==> src/rtl/agp32_mem_unit_if.sv <==
// MEM-stage request/response channel and shared memory command bus of agp32_mem_unit.
// slave = the unit itself, master = pipeline/memory/host side.
interface agp32_mem_unit_if #(
  parameter int DATA_W = 32,
  parameter int ADDR_W = 32
);
  localparam int LANES = DATA_W / 8;

  logic              req_valid;
  logic [2:0]        req_op;
  logic [ADDR_W-1:0] req_addr;
  logic [DATA_W-1:0] req_wdata;
  logic              req_ready;
  logic              resp_valid;
  logic [DATA_W-1:0] resp_data;
  logic              resp_err;
  logic              bus_error;
  logic [2:0]        command;
  logic [ADDR_W-1:0] mem_addr;
  logic [DATA_W-1:0] mem_wdata;
  logic [LANES-1:0]  mem_wstrb;
  logic              mem_ready;
  logic [DATA_W-1:0] mem_rdata;
  logic [1:0]        mem_error;
  logic              mem_start_ready;
  logic              interrupt_req;
  logic              interrupt_ack;

  modport slave (
    input  req_valid, req_op, req_addr, req_wdata,
    input  mem_ready, mem_rdata, mem_error, mem_start_ready, interrupt_ack,
    output req_ready, resp_valid, resp_data, resp_err, bus_error,
    output command, mem_addr, mem_wdata, mem_wstrb, interrupt_req
  );

  modport master (
    output req_valid, req_op, req_addr, req_wdata,
    output mem_ready, mem_rdata, mem_error, mem_start_ready, interrupt_ack,
    input  req_ready, resp_valid, resp_data, resp_err, bus_error,
    input  command, mem_addr, mem_wdata, mem_wstrb, interrupt_req
  );
endinterface

==> src/rtl/agp32_mem_unit.sv <==
// agp32 MEM-stage sequencer: memory read/write, host interrupt and a small
// half-word-add accelerator, with response timeout and sticky bus error.
//
//   state | meaning
//   INIT  | waiting for memory power-up (mem_start_ready)
//   IDLE  | ready for a request
//   WAIT  | command issued, waiting for mem_ready
//   IRQ   | interrupt raised, waiting for interrupt_ack
//   ACC   | accelerator running, ACC_LAT cycles
//   DONE  | one-cycle response pulse
//   ERROR | bus error seen, left only by reset
module agp32_mem_unit #(
  parameter int DATA_W  = 32,
  parameter int ADDR_W  = 32,
  parameter int TIMEOUT = 255,
  parameter int ACC_LAT = 2
) (
  input logic             clk,
  input logic             rst_n,
  agp32_mem_unit_if.slave bus
);
  localparam int LANES = DATA_W / 8;
  localparam int LB    = $clog2(LANES);
  localparam int HW    = DATA_W / 2;
  localparam int TW    = (TIMEOUT > 0) ? $clog2(TIMEOUT + 1) : 1;
  localparam int AW    = $clog2(ACC_LAT + 1);
  localparam logic [TW-1:0] T_LOAD = (TIMEOUT > 0) ? TW'(TIMEOUT - 1) : '0;
  localparam logic [AW-1:0] A_LOAD = AW'(ACC_LAT - 1);

  localparam logic [2:0] OP_RD_W = 3'd1;
  localparam logic [2:0] OP_RD_B = 3'd2;
  localparam logic [2:0] OP_WR_W = 3'd3;
  localparam logic [2:0] OP_WR_B = 3'd4;
  localparam logic [2:0] OP_IRQ  = 3'd5;
  localparam logic [2:0] OP_ACC  = 3'd6;

  localparam logic [2:0] CMD_NONE = 3'd0;
  localparam logic [2:0] CMD_RD   = 3'd2;
  localparam logic [2:0] CMD_WR   = 3'd3;
  localparam logic [2:0] CMD_IRQ  = 3'd4;

  typedef enum logic [2:0] {
    S_INIT, S_IDLE, S_WAIT, S_IRQ, S_ACC, S_DONE, S_ERROR
  } state_e;

  state_e            state_q, state_d;
  logic [2:0]        cmd_q, cmd_d;
  logic [ADDR_W-1:0] addr_q, addr_d;
  logic [DATA_W-1:0] wdata_q, wdata_d;
  logic [LANES-1:0]  wstrb_q, wstrb_d;
  logic              irq_q, irq_d;
  logic [DATA_W-1:0] data_q, data_d;
  logic              err_q, err_d;
  logic              berr_q, berr_d;
  logic [TW-1:0]     tmo_q, tmo_d;
  logic [AW-1:0]     acc_q, acc_d;
  logic [DATA_W-1:0] opnd_q, opnd_d;
  logic [2:0]        op_q, op_d;
  logic              first_q, first_d;

  logic [HW-1:0]     acc_sum;
  logic [7:0]        rd_byte;
  logic              tmo_hit;

  assign acc_sum = opnd_q[DATA_W-1:HW] + opnd_q[HW-1:0];
  assign rd_byte = 8'(bus.mem_rdata >> {addr_q[LB-1:0], 3'b000});
  assign tmo_hit = (TIMEOUT != 0) && (tmo_q == '0);

  always_ff @(posedge clk or negedge rst_n) begin
    if (!rst_n) begin
      state_q <= S_INIT;
      cmd_q   <= CMD_NONE;
      addr_q  <= '1;
      wdata_q <= '0;
      wstrb_q <= '0;
      irq_q   <= 1'b0;
      data_q  <= '0;
      err_q   <= 1'b0;
      berr_q  <= 1'b0;
      tmo_q   <= '0;
      acc_q   <= '0;
      opnd_q  <= '0;
      op_q    <= '0;
      first_q <= 1'b0;
    end else begin
      state_q <= state_d;
      cmd_q   <= cmd_d;
      addr_q  <= addr_d;
      wdata_q <= wdata_d;
      wstrb_q <= wstrb_d;
      irq_q   <= irq_d;
      data_q  <= data_d;
      err_q   <= err_d;
      berr_q  <= berr_d;
      tmo_q   <= tmo_d;
      acc_q   <= acc_d;
      opnd_q  <= opnd_d;
      op_q    <= op_d;
      first_q <= first_d;
    end
  end

  always_comb begin
    state_d = state_q;
    cmd_d   = CMD_NONE;
    addr_d  = addr_q;
    wdata_d = wdata_q;
    wstrb_d = wstrb_q;
    irq_d   = irq_q;
    data_d  = data_q;
    err_d   = err_q;
    berr_d  = berr_q;
    tmo_d   = tmo_q;
    acc_d   = acc_q;
    opnd_d  = opnd_q;
    op_d    = op_q;
    first_d = 1'b0;

    case (state_q)
      S_INIT: if (bus.mem_start_ready) state_d = S_IDLE;

      S_IDLE: if (bus.req_valid) begin
        op_d  = bus.req_op;
        err_d = 1'b0;
        case (bus.req_op)
          OP_RD_W, OP_RD_B: begin
            cmd_d  = CMD_RD;
            addr_d = bus.req_addr;
          end
          OP_WR_W: begin
            cmd_d   = CMD_WR;
            addr_d  = bus.req_addr;
            wdata_d = bus.req_wdata;
            wstrb_d = '1;
          end
          OP_WR_B: begin
            cmd_d   = CMD_WR;
            addr_d  = bus.req_addr;
            wdata_d = {LANES{bus.req_wdata[7:0]}};
            wstrb_d = LANES'(1) << bus.req_addr[LB-1:0];
          end
          OP_IRQ: begin
            cmd_d  = CMD_IRQ;
            addr_d = '0;
          end
          OP_ACC: begin
            opnd_d  = bus.req_wdata;
            acc_d   = A_LOAD;
            state_d = S_ACC;
          end
          default: begin
            data_d  = '0;
            state_d = S_DONE;
          end
        endcase
        if (cmd_d != CMD_NONE) begin
          state_d = S_WAIT;
          tmo_d   = T_LOAD;
          first_d = 1'b1;
        end
      end

      // mem_ready in the issue cycle belongs to the previous transaction
      S_WAIT: begin
        if (!first_q && bus.mem_ready) begin
          if (op_q == OP_RD_W) data_d = bus.mem_rdata;
          else if (op_q == OP_RD_B) data_d = DATA_W'(rd_byte);
          if (op_q == OP_IRQ) begin
            irq_d   = 1'b1;
            tmo_d   = T_LOAD;
            state_d = S_IRQ;
          end else begin
            state_d = S_DONE;
          end
        end else if (tmo_hit) begin
          err_d   = 1'b1;
          state_d = S_DONE;
        end else if (tmo_q != '0) begin
          tmo_d = tmo_q - 1'b1;
        end
      end

      S_IRQ: begin
        if (bus.interrupt_ack) begin
          irq_d   = 1'b0;
          state_d = S_DONE;
        end else if (tmo_hit) begin
          irq_d   = 1'b0;
          err_d   = 1'b1;
          state_d = S_DONE;
        end else if (tmo_q != '0) begin
          tmo_d = tmo_q - 1'b1;
        end
      end

      S_ACC: begin
        if (acc_q == '0) begin
          data_d  = DATA_W'(acc_sum);
          state_d = S_DONE;
        end else begin
          acc_d = acc_q - 1'b1;
        end
      end

      S_DONE:  state_d = S_IDLE;
      S_ERROR: state_d = S_ERROR;
      default: state_d = S_ERROR;
    endcase

    // a bus error overrides any completion in the same cycle
    if (state_q != S_INIT && bus.mem_error != 2'b00) begin
      state_d = S_ERROR;
      berr_d  = 1'b1;
      cmd_d   = CMD_NONE;
      irq_d   = 1'b0;
    end
  end

  assign bus.req_ready     = (state_q == S_IDLE);
  assign bus.resp_valid    = (state_q == S_DONE);
  assign bus.resp_err      = (state_q == S_DONE) && err_q;
  assign bus.resp_data     = data_q;
  assign bus.bus_error     = berr_q;
  assign bus.command       = cmd_q;
  assign bus.mem_addr      = addr_q;
  assign bus.mem_wdata     = wdata_q;
  assign bus.mem_wstrb     = wstrb_q;
  assign bus.interrupt_req = irq_q;
endmodule

==> src/flat_wrapper.sv <==
// flat-port wrapper written by rule: the top's interface ports become plain ports
module agp32_mem_unit_flat 
#(
  parameter int DATA_W  = 32,
  parameter int ADDR_W  = 32,
  parameter int TIMEOUT = 255,
  parameter int ACC_LAT = 2
)
  (clk, rst_n, bus_req_valid, bus_req_op, bus_req_addr, bus_req_wdata, bus_mem_ready, bus_mem_rdata, bus_mem_error, bus_mem_start_ready, bus_interrupt_ack, bus_req_ready, bus_resp_valid, bus_resp_data, bus_resp_err, bus_bus_error, bus_command, bus_mem_addr, bus_mem_wdata, bus_mem_wstrb, bus_interrupt_req);
  agp32_mem_unit_if #(.DATA_W(DATA_W), .ADDR_W(ADDR_W)) bus_i ();
  input logic clk;
  input logic rst_n;
  input wire logic [$bits(bus_i.req_valid)-1:0] bus_req_valid;
  input wire logic [$bits(bus_i.req_op)-1:0] bus_req_op;
  input wire logic [$bits(bus_i.req_addr)-1:0] bus_req_addr;
  input wire logic [$bits(bus_i.req_wdata)-1:0] bus_req_wdata;
  input wire logic [$bits(bus_i.mem_ready)-1:0] bus_mem_ready;
  input wire logic [$bits(bus_i.mem_rdata)-1:0] bus_mem_rdata;
  input wire logic [$bits(bus_i.mem_error)-1:0] bus_mem_error;
  input wire logic [$bits(bus_i.mem_start_ready)-1:0] bus_mem_start_ready;
  input wire logic [$bits(bus_i.interrupt_ack)-1:0] bus_interrupt_ack;
  output wire logic [$bits(bus_i.req_ready)-1:0] bus_req_ready;
  output wire logic [$bits(bus_i.resp_valid)-1:0] bus_resp_valid;
  output wire logic [$bits(bus_i.resp_data)-1:0] bus_resp_data;
  output wire logic [$bits(bus_i.resp_err)-1:0] bus_resp_err;
  output wire logic [$bits(bus_i.bus_error)-1:0] bus_bus_error;
  output wire logic [$bits(bus_i.command)-1:0] bus_command;
  output wire logic [$bits(bus_i.mem_addr)-1:0] bus_mem_addr;
  output wire logic [$bits(bus_i.mem_wdata)-1:0] bus_mem_wdata;
  output wire logic [$bits(bus_i.mem_wstrb)-1:0] bus_mem_wstrb;
  output wire logic [$bits(bus_i.interrupt_req)-1:0] bus_interrupt_req;
  assign bus_i.req_valid = bus_req_valid;
  assign bus_i.req_op = bus_req_op;
  assign bus_i.req_addr = bus_req_addr;
  assign bus_i.req_wdata = bus_req_wdata;
  assign bus_i.mem_ready = bus_mem_ready;
  assign bus_i.mem_rdata = bus_mem_rdata;
  assign bus_i.mem_error = bus_mem_error;
  assign bus_i.mem_start_ready = bus_mem_start_ready;
  assign bus_i.interrupt_ack = bus_interrupt_ack;
  assign bus_req_ready = bus_i.req_ready;
  assign bus_resp_valid = bus_i.resp_valid;
  assign bus_resp_data = bus_i.resp_data;
  assign bus_resp_err = bus_i.resp_err;
  assign bus_bus_error = bus_i.bus_error;
  assign bus_command = bus_i.command;
  assign bus_mem_addr = bus_i.mem_addr;
  assign bus_mem_wdata = bus_i.mem_wdata;
  assign bus_mem_wstrb = bus_i.mem_wstrb;
  assign bus_interrupt_req = bus_i.interrupt_req;
  agp32_mem_unit #(.DATA_W(DATA_W), .ADDR_W(ADDR_W), .TIMEOUT(TIMEOUT), .ACC_LAT(ACC_LAT)) u_core (.clk(clk), .rst_n(rst_n), .bus(bus_i));
endmodule
==> config.mk <==
export PLATFORM = asap7
export DESIGN_NAME = agp32_mem_unit_flat
export DESIGN_NICKNAME = d
export VERILOG_FILES = /design/src/rtl/agp32_mem_unit_if.sv /design/src/rtl/agp32_mem_unit.sv /design/src/flat_wrapper.sv
export SDC_FILE = /design/constraint.sdc
export NUM_CORES = 1
export LEC_CHECK = 0
export ABC_AREA = 0
export ABC_CLOCK_PERIOD_IN_PS = 610
export CAP_MARGIN = 20
export CORE_AREA = 0.8 0.8 20.1 20.3
export CORNER = WC
export DETAILED_ROUTE_END_ITERATION = 7
export DIE_AREA = 0 0 20.9 21.1
export DONT_BUFFER_PORTS = 1
export PLACE_DENSITY = 0.62
export SYNTH_ARGS = -nofsm -noshare
export SYNTH_HDL_FRONTEND = slang
export SYNTH_SLANG_ARGS = --single-unit
==> constraint.sdc <==
# times in ps, capacitances in fF
create_clock -name clk -period 610 [get_ports clk]
set_input_delay 61 -clock clk [delete_from_list [all_inputs] [get_ports clk]]
set_output_delay 61 -clock clk [all_outputs]
set_load 5 [all_outputs]
After elaboration in Yosys (flattened, before gate mapping):

Cells that the tools add are included.

* add/sub/neg operators: 3
* multiply operators: 0
* divide/modulo/power cells: 0
* magnitude comparators: 0
* eq/ne operators: 32
* shift-type cells: 2
* multiplexer cells: 53
* bitwise logic cells: 0
* reduce and logical (&&, ||, !) cells: 32

Operators by type and width (number)
* $mux 32: 6
* $pmux 32 s2: 2
* $pmux 32 s3: 1
* $mux 8: 7
* $mux 3: 14
* $shr 32x5->8: 1
* $pmux 8 s3: 1
* $eq 3x3->1 const B: 6
* $pmux 3 s6: 1
* $add 16x16->16: 1
* $reduce_and 4->1: 4
* $eq 3x2->1 const B: 5
* $reduce_bool 3->1: 5
* $mux 1: 12
* $ne 3x1->1 const B: 4
* $ne 2x2->1 const B: 5
* $eq 3x1->1 const B: 3
* $pmux 3 s3: 1
* $reduce_and 3->1: 3
* $logic_not 8->1: 1
* $ne 2x1->1 const B: 4
* $ne 4x2->1 const B: 2
* $pmux 4 s2: 1
* $reduce_bool 2->1: 4
* other kinds (22): 28

* register bits after elaboration: 155
* bits in latches: 0
* RAM bits: 0
* memory bits (read-only): 0
* input bits: 107
* output and inout port bits: 108
* memories: 0

Longest topological paths before layout:

Gate-level depths: netlist of the first run.

* depth in word-level cells: 10
* depth in mapped cells: 11

Least setup slack after synthesis of the first run:

No wires, ideal clock.

* path type: flip-flop to flip-flop
* start: register u_core.opnd_q[0]
* end: register u_core.data_q[14], in the netlist u_core.bus.resp_data[14]
* setup time: 13.8 ps
* arrival time: 494.8 ps
* required time: 596.2 ps
* path slack: 101.4 ps
* cell stages (with the launch flop): 9
* buffers on the path: 0
* period minus slack after synthesis: 508.6 ps
* cells stage by stage: DFFASRHQNx1 NOR2x1 FAx1 MAJx2 OA221x2 OR4x1 AO21x1 AND5x1 OR4x1

* cells in the longest elaborated chain, start to end: 3

RTL lines
* start, declared: line agp32_mem_unit.sv:57 `logic [DATA_W-1:0] opnd_q, opnd_d;`
* start signal, assigned: line agp32_mem_unit.sv:97 `opnd_q <= opnd_d;`
* $add 16x16->16: line agp32_mem_unit.sv:65 `assign acc_sum = opnd_q[DATA_W-1:HW] + opnd_q[HW-1:0];`
* $mux 32: line agp32_mem_unit.sv:197 `if (acc_q == '0) begin`
* $pmux 32 s3: line agp32_mem_unit.sv:119 `case (state_q)`
* end signal, assigned: line agp32_mem_unit.sv:92 `data_q <= data_d;`
* end, declared: line agp32_mem_unit.sv:52 `logic [DATA_W-1:0] data_q, data_d;`

Every way passes these cells. The select of a mux whose other input is x is not followed.
A chain may end at the register's enable or synchronous reset.

Final worst setup path of the first run:

* start: register u_core.state_q[2]
* end: register u_core.opnd_q[7]

* cells in the longest elaborated chain, start to end: 2

RTL lines
* start, declared: line agp32_mem_unit.sv:46 `state_e state_q, state_d;`
* start signal, assigned: line agp32_mem_unit.sv:86 `state_q <= state_d;`
* $eq 3x1->1: line agp32_mem_unit.sv:119
* $reduce_and 3->1 (no source line)

Every way passes these cells.

==> metrics.csv, run 1 <==
metric,value,unit
outcome,finished clean,
clock tree buffer depth,2,
width of the die,20.9,µm
fraction of the mapped netlist area in compound gates,23.7,%
wire per inst,2.24,µm
end of the worst register-to-register path,u_core.opnd_q[7],
CTS tree,built,
H-tree Lvls,4,
post-synthesis xor/xnor area fraction,4.01,%
aggregate negative setup slack,0,ps
Adder-Cell Fraction of Synth Area,1.18,%
final hold slack,9.07,ps
maximum number of pins on one net before global-route repair,156,
final hold violation count,0,
number of input and output port buffers inserted,0,
count of standard-cell rows,72,
clock net sink count,155,
leading cell types by total area after synthesis,"DFFASRHQNx1 46%, AO21x1 7.2%, OA21x2 4.4%",
Core Footprint,375,µm²
Post-Layout Cell Count,1502,
final worst path period need,591,ps
starting density of the core,34.1,%
fin util,43.9,%
share of total power in combinational logic,12.5,%
global-route total usage across every layer,8.97,%
number of max-cap violations,0,
Die H,21.1,µm
power density cells,2730,nW/µm²
number of buffers created by CTS,17,
Worst Path Arrival,710,ps
GRT Residual Overflow,0,
simple-gate portion of the synthesized area,17.5,%
CTS clock-pin slew for the worst setup and hold paths,25,ps
amount of wire on M4 after detailed routing,428,µm
number of global-route vias before repair,8899,
beginning of the critical path,u_core.state_q[2],
Routed M3 length,1540,µm
register-to-register setup slack,19,ps
Post-Synthesis Mean Instance Area,0.141,µm²
DRC viols,0,
critical register-to-register path startpoint,u_core.state_q[2],
"slowest stage delay, CP",130,ps
post-layout net count,1453,
highest-delay cell along the critical path,DFFASRHQNx1,
P_int,0.321,mW
number of top-level pins,215,
unrepaired setup endpoints after global routing,no,
Clock Tree Root,BUFx4,
Setup Skew,8.21,ps
sum of buffers and inverters on the critical path,4,
Cells after Synth,906,
M2 WL,1290,µm
data required time at the worst endpoint,728,ps
Relative slew margins,17.2,%
count of antenna-violating nets left after detailed routing,0,
Vias,10300,
critical path peak fanout,56,
Net Sw Power,0.126,mW
most frequent cells in the layout,"310 x BUFx2, 155 x DFFASRHQNx1, 155 x TIEHIx1",
number of diodes,0,
transition at the pin with the smallest max-transition slack,265,ps
last element of the critical path,u_core.opnd_q[7],
Worst Setup Path Type,flip-flop to flip-flop,
Leakage,1930,nW
most area-hungry cell type in the Yosys netlist,DFFASRHQNx1,
number of setup violations in the final report,0,
area growth from synthesis to layout,28.5,%
series of cell instances along the critical path,BUFx2 -> AND4x1 -> BUFx2 -> AND2x2 -> BUFx6f -> NOR2x1 -> AO21x1 -> BUFx2,
detailed placer's ending HPWL,2260,µm
Max Transition Viols Final,0,
Synth cell types,40,
warning count from the yosys run,1,
Clock Power Share,47.5,%
total stage count of the critical path,8,
fraction of final layout cells with drive strength greater than 1,41.0,%
combinational family with the most area after synthesis,compound AO/OA/AOI/OAI gates,
top flip-flop cell by instance count after synthesis,DFFASRHQNx1,
gpl congestion,0.567,
drt initial violations,199,
"leading cell type in the layout, fill and taps excluded",BUFx2,
clock latency on the worst-skew pair,130,ps
most prevalent standard cell on the critical path,BUFx2,
vias per std cell,6.84,
top cell type's share of synthesized area,45.9,%
Final period util,97.0,%
worst vdd rail ir drop,1510,µV
total instance count after detailed placement,1170,
first-pass GRT wire length,4940,µm
"flops & latches, synth",155,
cell class contributing the biggest share of worst-path delay,buffers and inverters,
cell area after technology mapping,128,µm²
DR pass1 iterations,4,
sort of element at the end of the critical path,flip-flop,
worst min-delay path category,primary input to flip-flop,
part of the Yosys area used for sequential elements,45.9,%
total die area,441,µm²
upper clock frequency limit,1.69,GHz
sequential share of power,40.0,%
async set or reset register ratio after synthesis,100,%
final routed wirelength across all metal layers,3360,µm
Worst Reg2Reg Path Length in Cells,8,
startpoint kind of the worst setup timing path,flip-flop,
Sw Share,28.0,%
power groups by stage:
stage	sequential, mW	clock (mW)	combinational [mW]
finish	0.180	0.213	0.0564
global route	0.180	0.225	0.0596
CTS	0.180	0.217	0.0495
detailed placement	0.184	0	0.0295
global placement	0.184	0	0.0293
floorplan	0.184	0	0.0271
what timing repair did:
action,CTS,global route
hold endpoints to repair,296,106
endpoints found under the setup margin,0,12
setup buffers,0,2
hold buffers,241,54
per-stage QoR:
| stage | power (mW) | area [µm²] | worst slack [ps] |
|---|---|---|---|
| detailed placement | 0.213 | 136 | 56.6 |
| CTS | 0.446 | 159 | 22.2 |
| finish | 0.449 | 164 | 18.6 |
| global route | 0.465 | 164 | 7.30 |
| global placement | 0.213 | 136 | 71.1 |
| floorplan | 0.211 | 135 | 101 |
cells in the mapped netlist, types with 3 or more instances:
master       count
AO21x1         105
AND3x1          39
AND4x1           7
AOI211x1         4
XOR2x2          12
BUFx6f           4
AND2x2          43
NOR2x1          39
OA211x2         19
AO221x1          7
NAND2x1         63
INVx1          128
AOI21x1         15
OR4x1            7
OR3x1           17
OR2x2           22
XNOR2x2         20
OAI21x1          6
DFFASRHQNx1    155
MAJx2           10
BUFx2           40
AO22x1          36
AOI22x1          3
BUFx3            6
AND5x1           8
OA22x2           6
OA21x2          55
AO21x2          13
flip-flops by register name, summed over array words and instances (netlist names), 3 cells and up:
| name | count |
|---|---|
| u_core.bus.mem_addr | 32 |
| u_core.bus.mem_wdata | 32 |
| u_core.bus.resp_data | 32 |
| u_core.opnd_q | 32 |
| u_core.tmo_q | 8 |
| u_core.bus.mem_wstrb | 4 |
| u_core.bus.command | 3 |
| u_core.op_q | 3 |
| u_core.state_q | 3 |
logic make-up (layout without fill, tap and decap cells):
family                   Yosys count  in the layout
XOR/XNOR                          32             32
AO/OA/AOI/OAI                    278            278
adder cells (fa/ha/maj)           11             11
buffers and inverters            180            478
other                              1            155
flip-flops                       155            155
AND/OR/NAND/NOR                  249            249
final cells by class:
cell class,count,area (µm²)
Fill cell,1835,210
Multi-Input combinational cell,570,59.4
Sequential cell,155,58.8
Timing Repair Buffer,316,24.5
Tie cell,155,6.78
Inverter,130,5.72
Clock buffer,24,4.37
Tap cell,144,4.20
Clock inverter,8,0.685
worst register-to-register path: cells and delay by family, from the launching register on:
family,cells,stage delay (ps)
buf+inv,4,230
simple gates,3,184
flops,1,130
compound gates,1,39
routing by layer:
layer	vias up	global-route usage (%)	share of wire [%]
M7	-	0	0.089
M6	2	0	0
M5	4	2.56	2.8
M4	131	3.44	13
M3	715	16.3	46
M2	5653	22.2	38
M1	3767	-	-
how the worst min path moves through the flow:
stage | cells past startpoint | to | startpoint | slack, ps
2_1_floorplan | 0 | u_core.bus.mem_addr[0] | rst_n | 18
3_3_place_gp | 0 | u_core.bus.resp_data[3] | rst_n | 44
3_5_place_dp | 0 | u_core.bus.resp_data[4] | rst_n | 43
4_1_cts | 2 | u_core.bus.resp_data[4] | bus_mem_rdata[4] | -24
5_1_grt | 4 | u_core.bus.resp_data[22] | bus_mem_rdata[22] | -0.004
6_report | 4 | u_core.bus.resp_data[31] | bus_mem_rdata[31] | 9
No activity file was read; power rests on OpenSTA's default activity.
==> inputs of run 2 (changes only) <==
--- a/config.mk
+++ b/config.mk
@@ -5,13 +5,13 @@
 export SDC_FILE = /design/constraint.sdc
 export NUM_CORES = 1
 export LEC_CHECK = 0
-export ABC_AREA = 0
+export ABC_AREA = 1
 export ABC_CLOCK_PERIOD_IN_PS = 610
 export CAP_MARGIN = 20
-export CORE_AREA = 0.8 0.8 20.1 20.3
+export CORE_AREA = 0.8 0.8 20.9 21.1
 export CORNER = WC
 export DETAILED_ROUTE_END_ITERATION = 7
-export DIE_AREA = 0 0 20.9 21.1
+export DIE_AREA = 0 0 21.7 21.9
 export DONT_BUFFER_PORTS = 1
 export PLACE_DENSITY = 0.62
 export SYNTH_ARGS = -nofsm -noshare
==> run 2 against run 1 <==
Effect of this change: power up 19%; maximum frequency up 0.67%; cell area up 8.0%; sequential share of layout area down 2.7 points; clock-buffer cell count down 3; global-route usage down 0.33 points; register-to-register slack better by 4 ps; first-iteration DRC count up 32%; synthesized cell count up 16%; via count up 4.1%; non-clock buffer count up 16; largest cell class unchanged.
==> metrics.csv, run 2 <==
metric,value,unit
Die H,21.9,µm
final worst path period need,587,ps
Cells on Worst Hold Path,4,
Clock Power Share,41.5,%
total instance count after detailed placement,1340,
upper clock frequency limit,1.70,GHz
Max Transition Viols Final,0,
dominant cell by count in the synthesized netlist,INVx1,
Setup Skew,8.34,ps
count of antenna-violating nets left after detailed routing,0,
number of buffers created by CTS,17,
total of fill cells in the finished design,1979,
global-route total usage across every layer,8.64,%
Relative slew margins,12.8,%
startpoint kind of the worst setup timing path,flip-flop,
Post-CTS Setup Repair Bufs,0,
fin util,43.7,%
clock latency on the worst-skew pair,128,ps
Core Footprint,407,µm²
power density cells,3000,nW/µm²
"final std cell area, no fill",178,µm²
first-pass GRT wire length,5210,µm
Hold Startpoint,bus_req_wdata[0],
aggregate negative setup slack,0,ps
Sw Share,33.9,%
hold endpoint,u_core.bus.mem_wdata[24],
CTS clock-pin slew for the worst setup and hold paths,28,ps
CTS tree,built,
critical path peak fanout,16,
top flip-flop cell by instance count after synthesis,DFFASRHQNx1,
async set or reset register ratio after synthesis,100,%
most area-hungry cell type in the Yosys netlist,DFFASRHQNx1,
Post-synth top cells,"201 x INVx1, 155 x DFFASRHQNx1, 127 x NOR2x1",
warning count from the yosys run,1,
vias per std cell,6.37,
worst min-delay path category,primary input to flip-flop,
Vias,10700,
Clock Tree Root,BUFx4,
leading cell types by total area after synthesis,"DFFASRHQNx1 42%, NOR2x1 8.0%, NAND2x1 7.1%",
drt initial violations,263,
"flops & latches, synth",155,
Worst Path Arrival,682,ps
clock net sink count,155,
Worst Reg2Reg Path Length in Cells,10,
fraction of final layout cells with drive strength greater than 1,30.7,%
number of diodes,0,
wire per inst,2.03,µm
clock tree buffer depth,2,
number of top-level pins,215,
transition at the pin with the smallest max-transition slack,279,ps
worst vdd rail ir drop,1980,µV
maximum number of pins on one net before global-route repair,156,
final hold violation count,0,
"leading cell type in the layout, fill and taps excluded",BUFx2,
sort of element at the end of the critical path,flip-flop,
Cells after Synth,1054,
count of standard-cell rows,75,
end of the worst register-to-register path,u_core.bus.resp_data[21],
final routed wirelength across all metal layers,3400,µm
post-layout net count,1624,
area growth from synthesis to layout,27.9,%
number of max-cap violations,0,
starting density of the core,34.1,%
cell area after technology mapping,139,µm²
Post-Synthesis Mean Instance Area,0.132,µm²
Post-Layout Cell Count,1679,
Synth cell types,36,
DRC viols,0,
sequential share of power,37.2,%
H-tree Lvls,4,
Net Sw Power,0.181,mW
GRT Residual Overflow,0,
Final period util,96.3,%
Worst Setup Path Type,flip-flop to flip-flop,
total die area,475,µm²
register-to-register setup slack,23,ps
share of total power in combinational logic,21.3,%
width of the die,21.7,µm
P_int,0.350,mW
critical register-to-register path startpoint,u_core.state_q[1],
Leakage,1970,nW
most frequent cells in the layout,"320 x BUFx2, 200 x INVx1, 155 x DFFASRHQNx1, 155 x TIEHIx1, 127 x NOR2x1",
number of input and output port buffers inserted,0,
data required time at the worst endpoint,705,ps
gpl congestion,0.582,
detailed placer's ending HPWL,2440,µm
unrepaired setup endpoints after global routing,no,
outcome,finished clean,
cell area after placement,148,µm²
top cell type's share of synthesized area,42.3,%
number of global-route vias before repair,9809,
number of setup violations in the final report,0,
DR pass1 iterations,4,
part of the Yosys area used for sequential elements,42.3,%
-- run 2: changes by cell type after synthesis, sizes merged, moves of 19 or more --
cell   change
OR2       -20
NAND2     +52
AO21      -26
NOR2      +90
AOI21     +30
AND3      -19
OAI21     +65
INV       +76
AND2      -21
-- run 2: cell type report --
cell class / count / area [µm²] / share of cell area [%]
Multi-Input combinational cell: 649 / 67.4 / 37.9
Timing Repair Buffer: 332 / 25.3 / 14.2
Clock inverter: 11 / 1.84 / 1.03
Sequential cell: 155 / 58.8 / 33.1
Inverter: 206 / 9.16 / 5.16
Tap cell: 150 / 4.37 / 2.46
Tie cell: 155 / 6.78 / 3.82
Clock buffer: 21 / 4.10 / 2.31
-- run 2: cells by family (layout without fill, tap and decap cells) --
logic type      Yosys count  count (layout)  synth area share, %
fa+ha+maj                 1               1                0.147
compound gates          303             303                 23.9
simple gates            318             318                 21.4
xor+xnor                 27              27                 3.12
buf+inv                 249             570                 9.13
flops                   155             155                 42.3
other cells               1             155               0.0315
-- run 2: how the worst max path moves through the flow --
stage	startpoint	to	slack, ps	cells past startpoint
global route	u_core.state_q[1]	u_core.bus.resp_data[21]	5	10
finish	u_core.state_q[1]	u_core.bus.resp_data[21]	23	10
global placement	u_core.state_q[0]	u_core.bus.mem_addr[24]	54	7
floorplan	u_core.state_q[0]	u_core.tmo_q[3]	95	9
CTS	u_core.state_q[0]	u_core.bus.mem_addr[28]	12	8
detailed placement	u_core.state_q[0]	u_core.bus.mem_addr[23]	41	7
-- run 2: per-layer routing --
layer	GRT usage (%)	vias to the layer above	wire (µm)
M6	0	0	0
M5	1.68	0	61
M4	4.23	98	424
M3	16.7	664	1610
M7	0	-	0
M1	-	4103	-
M2	19.9	5825	1300
-- run 2: power groups by stage --
stage,Combinational (mW),Clock (mW),Sequential (mW)
after floorplan,0.0784,0,0.201
after global placement,0.0851,0,0.202
after detailed placement,0.0860,0,0.202
after CTS,0.110,0.224,0.199
after global routing,0.121,0.233,0.199
final,0.113,0.221,0.198
-- run 2: stage by stage --
stage	total power, mW	hold slack [ps]	setup slack (ps)
2_1_floorplan	0.279	18.2	95.1
4_1_cts	0.533	-17.4	11.6
3_3_place_gp	0.287	37.6	54.4
3_5_place_dp	0.288	39.7	41.0
5_1_grt	0.553	0.105	5.07
6_report	0.533	5.18	22.5
-- run 2: worst max-delay path: stages, from the launching register on --
cell and delay (ps):
DFFASRHQNx1 131, NOR2x2 44, NAND2x2 36, INVx4 26
NAND2x1 22, INVx1 106, BUFx3 82, NAND2x1 20
BUFx2 33, OAI21x1 18, BUFx2 34
-- run 2: repair_timing --
item	in CTS	in global routing
setup endpoints to repair	0	30
hold endpoints to repair	300	80
hold buffers	275	30
==> inputs of run 3 (changes only) <==
==> constraint.sdc (replaced) <==
# times in ps, capacitances in fF
create_clock -name clk -period 610 [get_ports clk]
set_input_delay 30.5 -clock clk [delete_from_list [all_inputs] [get_ports clk]]
set_output_delay 30.5 -clock clk [all_outputs]
set_load 5 [all_outputs]
==> run 3 against run 2 <==
Effect of this change: routed wire length up 5.5%; non-clock buffer count up 123; first-iteration DRC count down 20%; core utilization up 2.2 points; cell area up 5.1%; highest routed layer unchanged.
==> metrics.csv, run 3 (synthesis results as in run 2) <==
metric,value,unit
Clock Tree Root,BUFx4,
power density cells,2900,nW/µm²
Post-Layout Cell Count,1802,
DR pass1 iterations,4,
DRC viols,0,
Worst Reg2Reg Path Length in Cells,10,
CTS tree,built,
fin util,45.9,%
outcome,finished clean,
number of input and output port buffers inserted,0,
startpoint kind of the worst setup timing path,flip-flop,
critical register-to-register path startpoint,u_core.state_q[1],
detailed placer's ending HPWL,2440,µm
Post-CTS Setup Repair Bufs,0,
width of the die,21.7,µm
highest-delay cell along the critical path,DFFASRHQNx1,
final worst path period need,592,ps
"leading cell type in the layout, fill and taps excluded",BUFx2,
sequential cell area in the final layout,58.8,µm²
series of cell instances along the critical path,NOR2x2 -> NAND2x2 -> INVx4 -> NAND2x1 -> INVx1 -> BUFx3 -> NAND2x1 -> BUFx2 -> OAI21x1 -> BUFx2,
Die H,21.9,µm
H-tree Lvls,4,
number of setup violations in the final report,0,
final worst-path setup slack,18.2,ps
final routed wirelength across all metal layers,3590,µm
Final period util,97.0,%
Tot Pwr,0.542,mW
Hold Startpoint,bus_mem_rdata[14],
number of diodes,0,
total die area,475,µm²
upper clock frequency limit,1.69,GHz
vias per std cell,6.23,
post-layout net count,1747,
first-pass GRT wire length,5170,µm
total instance count after detailed placement,1340,
"slowest stage delay, CP",131,ps
global-route total usage across every layer,8.56,%
count of standard-cell rows,75,
drt initial violations,210,
final hold slack,5.51,ps
number of top-level pins,215,
Vias,11200,
end of the worst register-to-register path,u_core.bus.resp_data[21],
sort of element at the end of the critical path,flip-flop,
Max Transition Viols Final,0,
clock latency on the worst-skew pair,128,ps
cell area after placement,148,µm²
most frequent cells in the layout,"444 x BUFx2, 200 x INVx1, 155 x DFFASRHQNx1, 155 x TIEHIx1, 127 x NOR2x1",
Core Footprint,407,µm²
aggregate negative setup slack,0,ps
fraction of final layout cells with drive strength greater than 1,36.0,%
gpl congestion,0.582,
starting density of the core,34.1,%
worst min-delay path category,primary input to flip-flop,
count of antenna-violating nets left after detailed routing,0,
clock tree buffer depth,2,
GRT Residual Overflow,0,
"final std cell area, no fill",187,µm²
CTS clock-pin slew for the worst setup and hold paths,25,ps
Worst Path Arrival,687,ps
Relative slew margins,12.9,%
unrepaired setup endpoints after global routing,no,
final hold violation count,0,
clock net sink count,155,
number of global-route vias before repair,9760,
wire per inst,1.99,µm
register-to-register setup slack,18,ps
total of fill cells in the finished design,1978,
worst vdd rail ir drop,2010,µV
transition at the pin with the smallest max-transition slack,279,ps
Cells on Worst Hold Path,6,
number of max-cap violations,0,
Setup Skew,7.76,ps
number of buffers created by CTS,17,
Post-Place Setup Slack,41.0,ps
multi-input logic area,67.4,µm²
critical path peak fanout,16,
Leakage,2120,nW
maximum number of pins on one net before global-route repair,110,
data required time at the worst endpoint,705,ps
area growth from synthesis to layout,34.5,%
Worst Setup Path Type,flip-flop to flip-flop,
hold endpoint,u_core.bus.resp_data[14],
==> run 3: changes by cell type in the layout (fill, tap and decap cells not counted), sizes merged <==
cell | before | now
BUF | 353 | 476
==> run 3: layout make-up <==
type | instances | share of cell area [%]
Clock inverter | 11 | 0.984
Multi-Input combinational cell | 649 | 36.1
Clock buffer | 21 | 2.19
Tap cell | 150 | 2.34
Tie cell | 155 | 3.63
Sequential cell | 155 | 31.5
Inverter | 206 | 4.91
Timing Repair Buffer | 455 | 18.4
==> run 3: worst max path at each step <==
stage | from | depth (start not counted) | slack, ps | endpoint
after global routing | u_core.state_q[1] | 10 | 2 | u_core.bus.resp_data[21]
after floorplan | u_core.state_q[0] | 9 | 95 | u_core.tmo_q[3]
after global placement | u_core.state_q[0] | 7 | 54 | u_core.bus.mem_addr[24]
after CTS | u_core.state_q[0] | 10 | 18 | u_core.bus.mem_addr[1]
final | u_core.state_q[1] | 10 | 18 | u_core.bus.resp_data[21]
after detailed placement | u_core.state_q[0] | 7 | 41 | u_core.bus.mem_addr[23]
==> run 3: what timing repair did <==
action / CTS / global route
hold endpoints to repair: 303 / 94
endpoints found under the setup margin: 0 / 1
hold buffers: 275 / 153
==> run 3: routing by layer <==
layer | part of all wire, % | wire length (µm) | GRT usage [%] | up-vias
M7 | 0 | 0 | 0 | -
M6 | 0 | 0 | 0 | 0
M5 | 1.6 | 57 | 1.80 | 0
M4 | 12 | 438 | 4.14 | 102
M3 | 48 | 1740 | 16.1 | 717
M2 | 38 | 1360 | 20.2 | 6059
M1 | - | - | - | 4349
==> run 3: where the power goes <==
group / internal (mW) / switching (mW) / leakage (nW)
clock: 0.119 / 0.103 / 105
combinational: 0.0500 / 0.0707 / 1670
sequential: 0.187 / 0.0104 / 347
==> run 3: critical path: cells and delay by family (launching register included) <==
kind / cells / cell delay [ps]
buffers and inverters: 5 / 283
DFF: 1 / 131
and+or+nand+nor: 4 / 121
AOI/OAI and AO/OA: 1 / 19
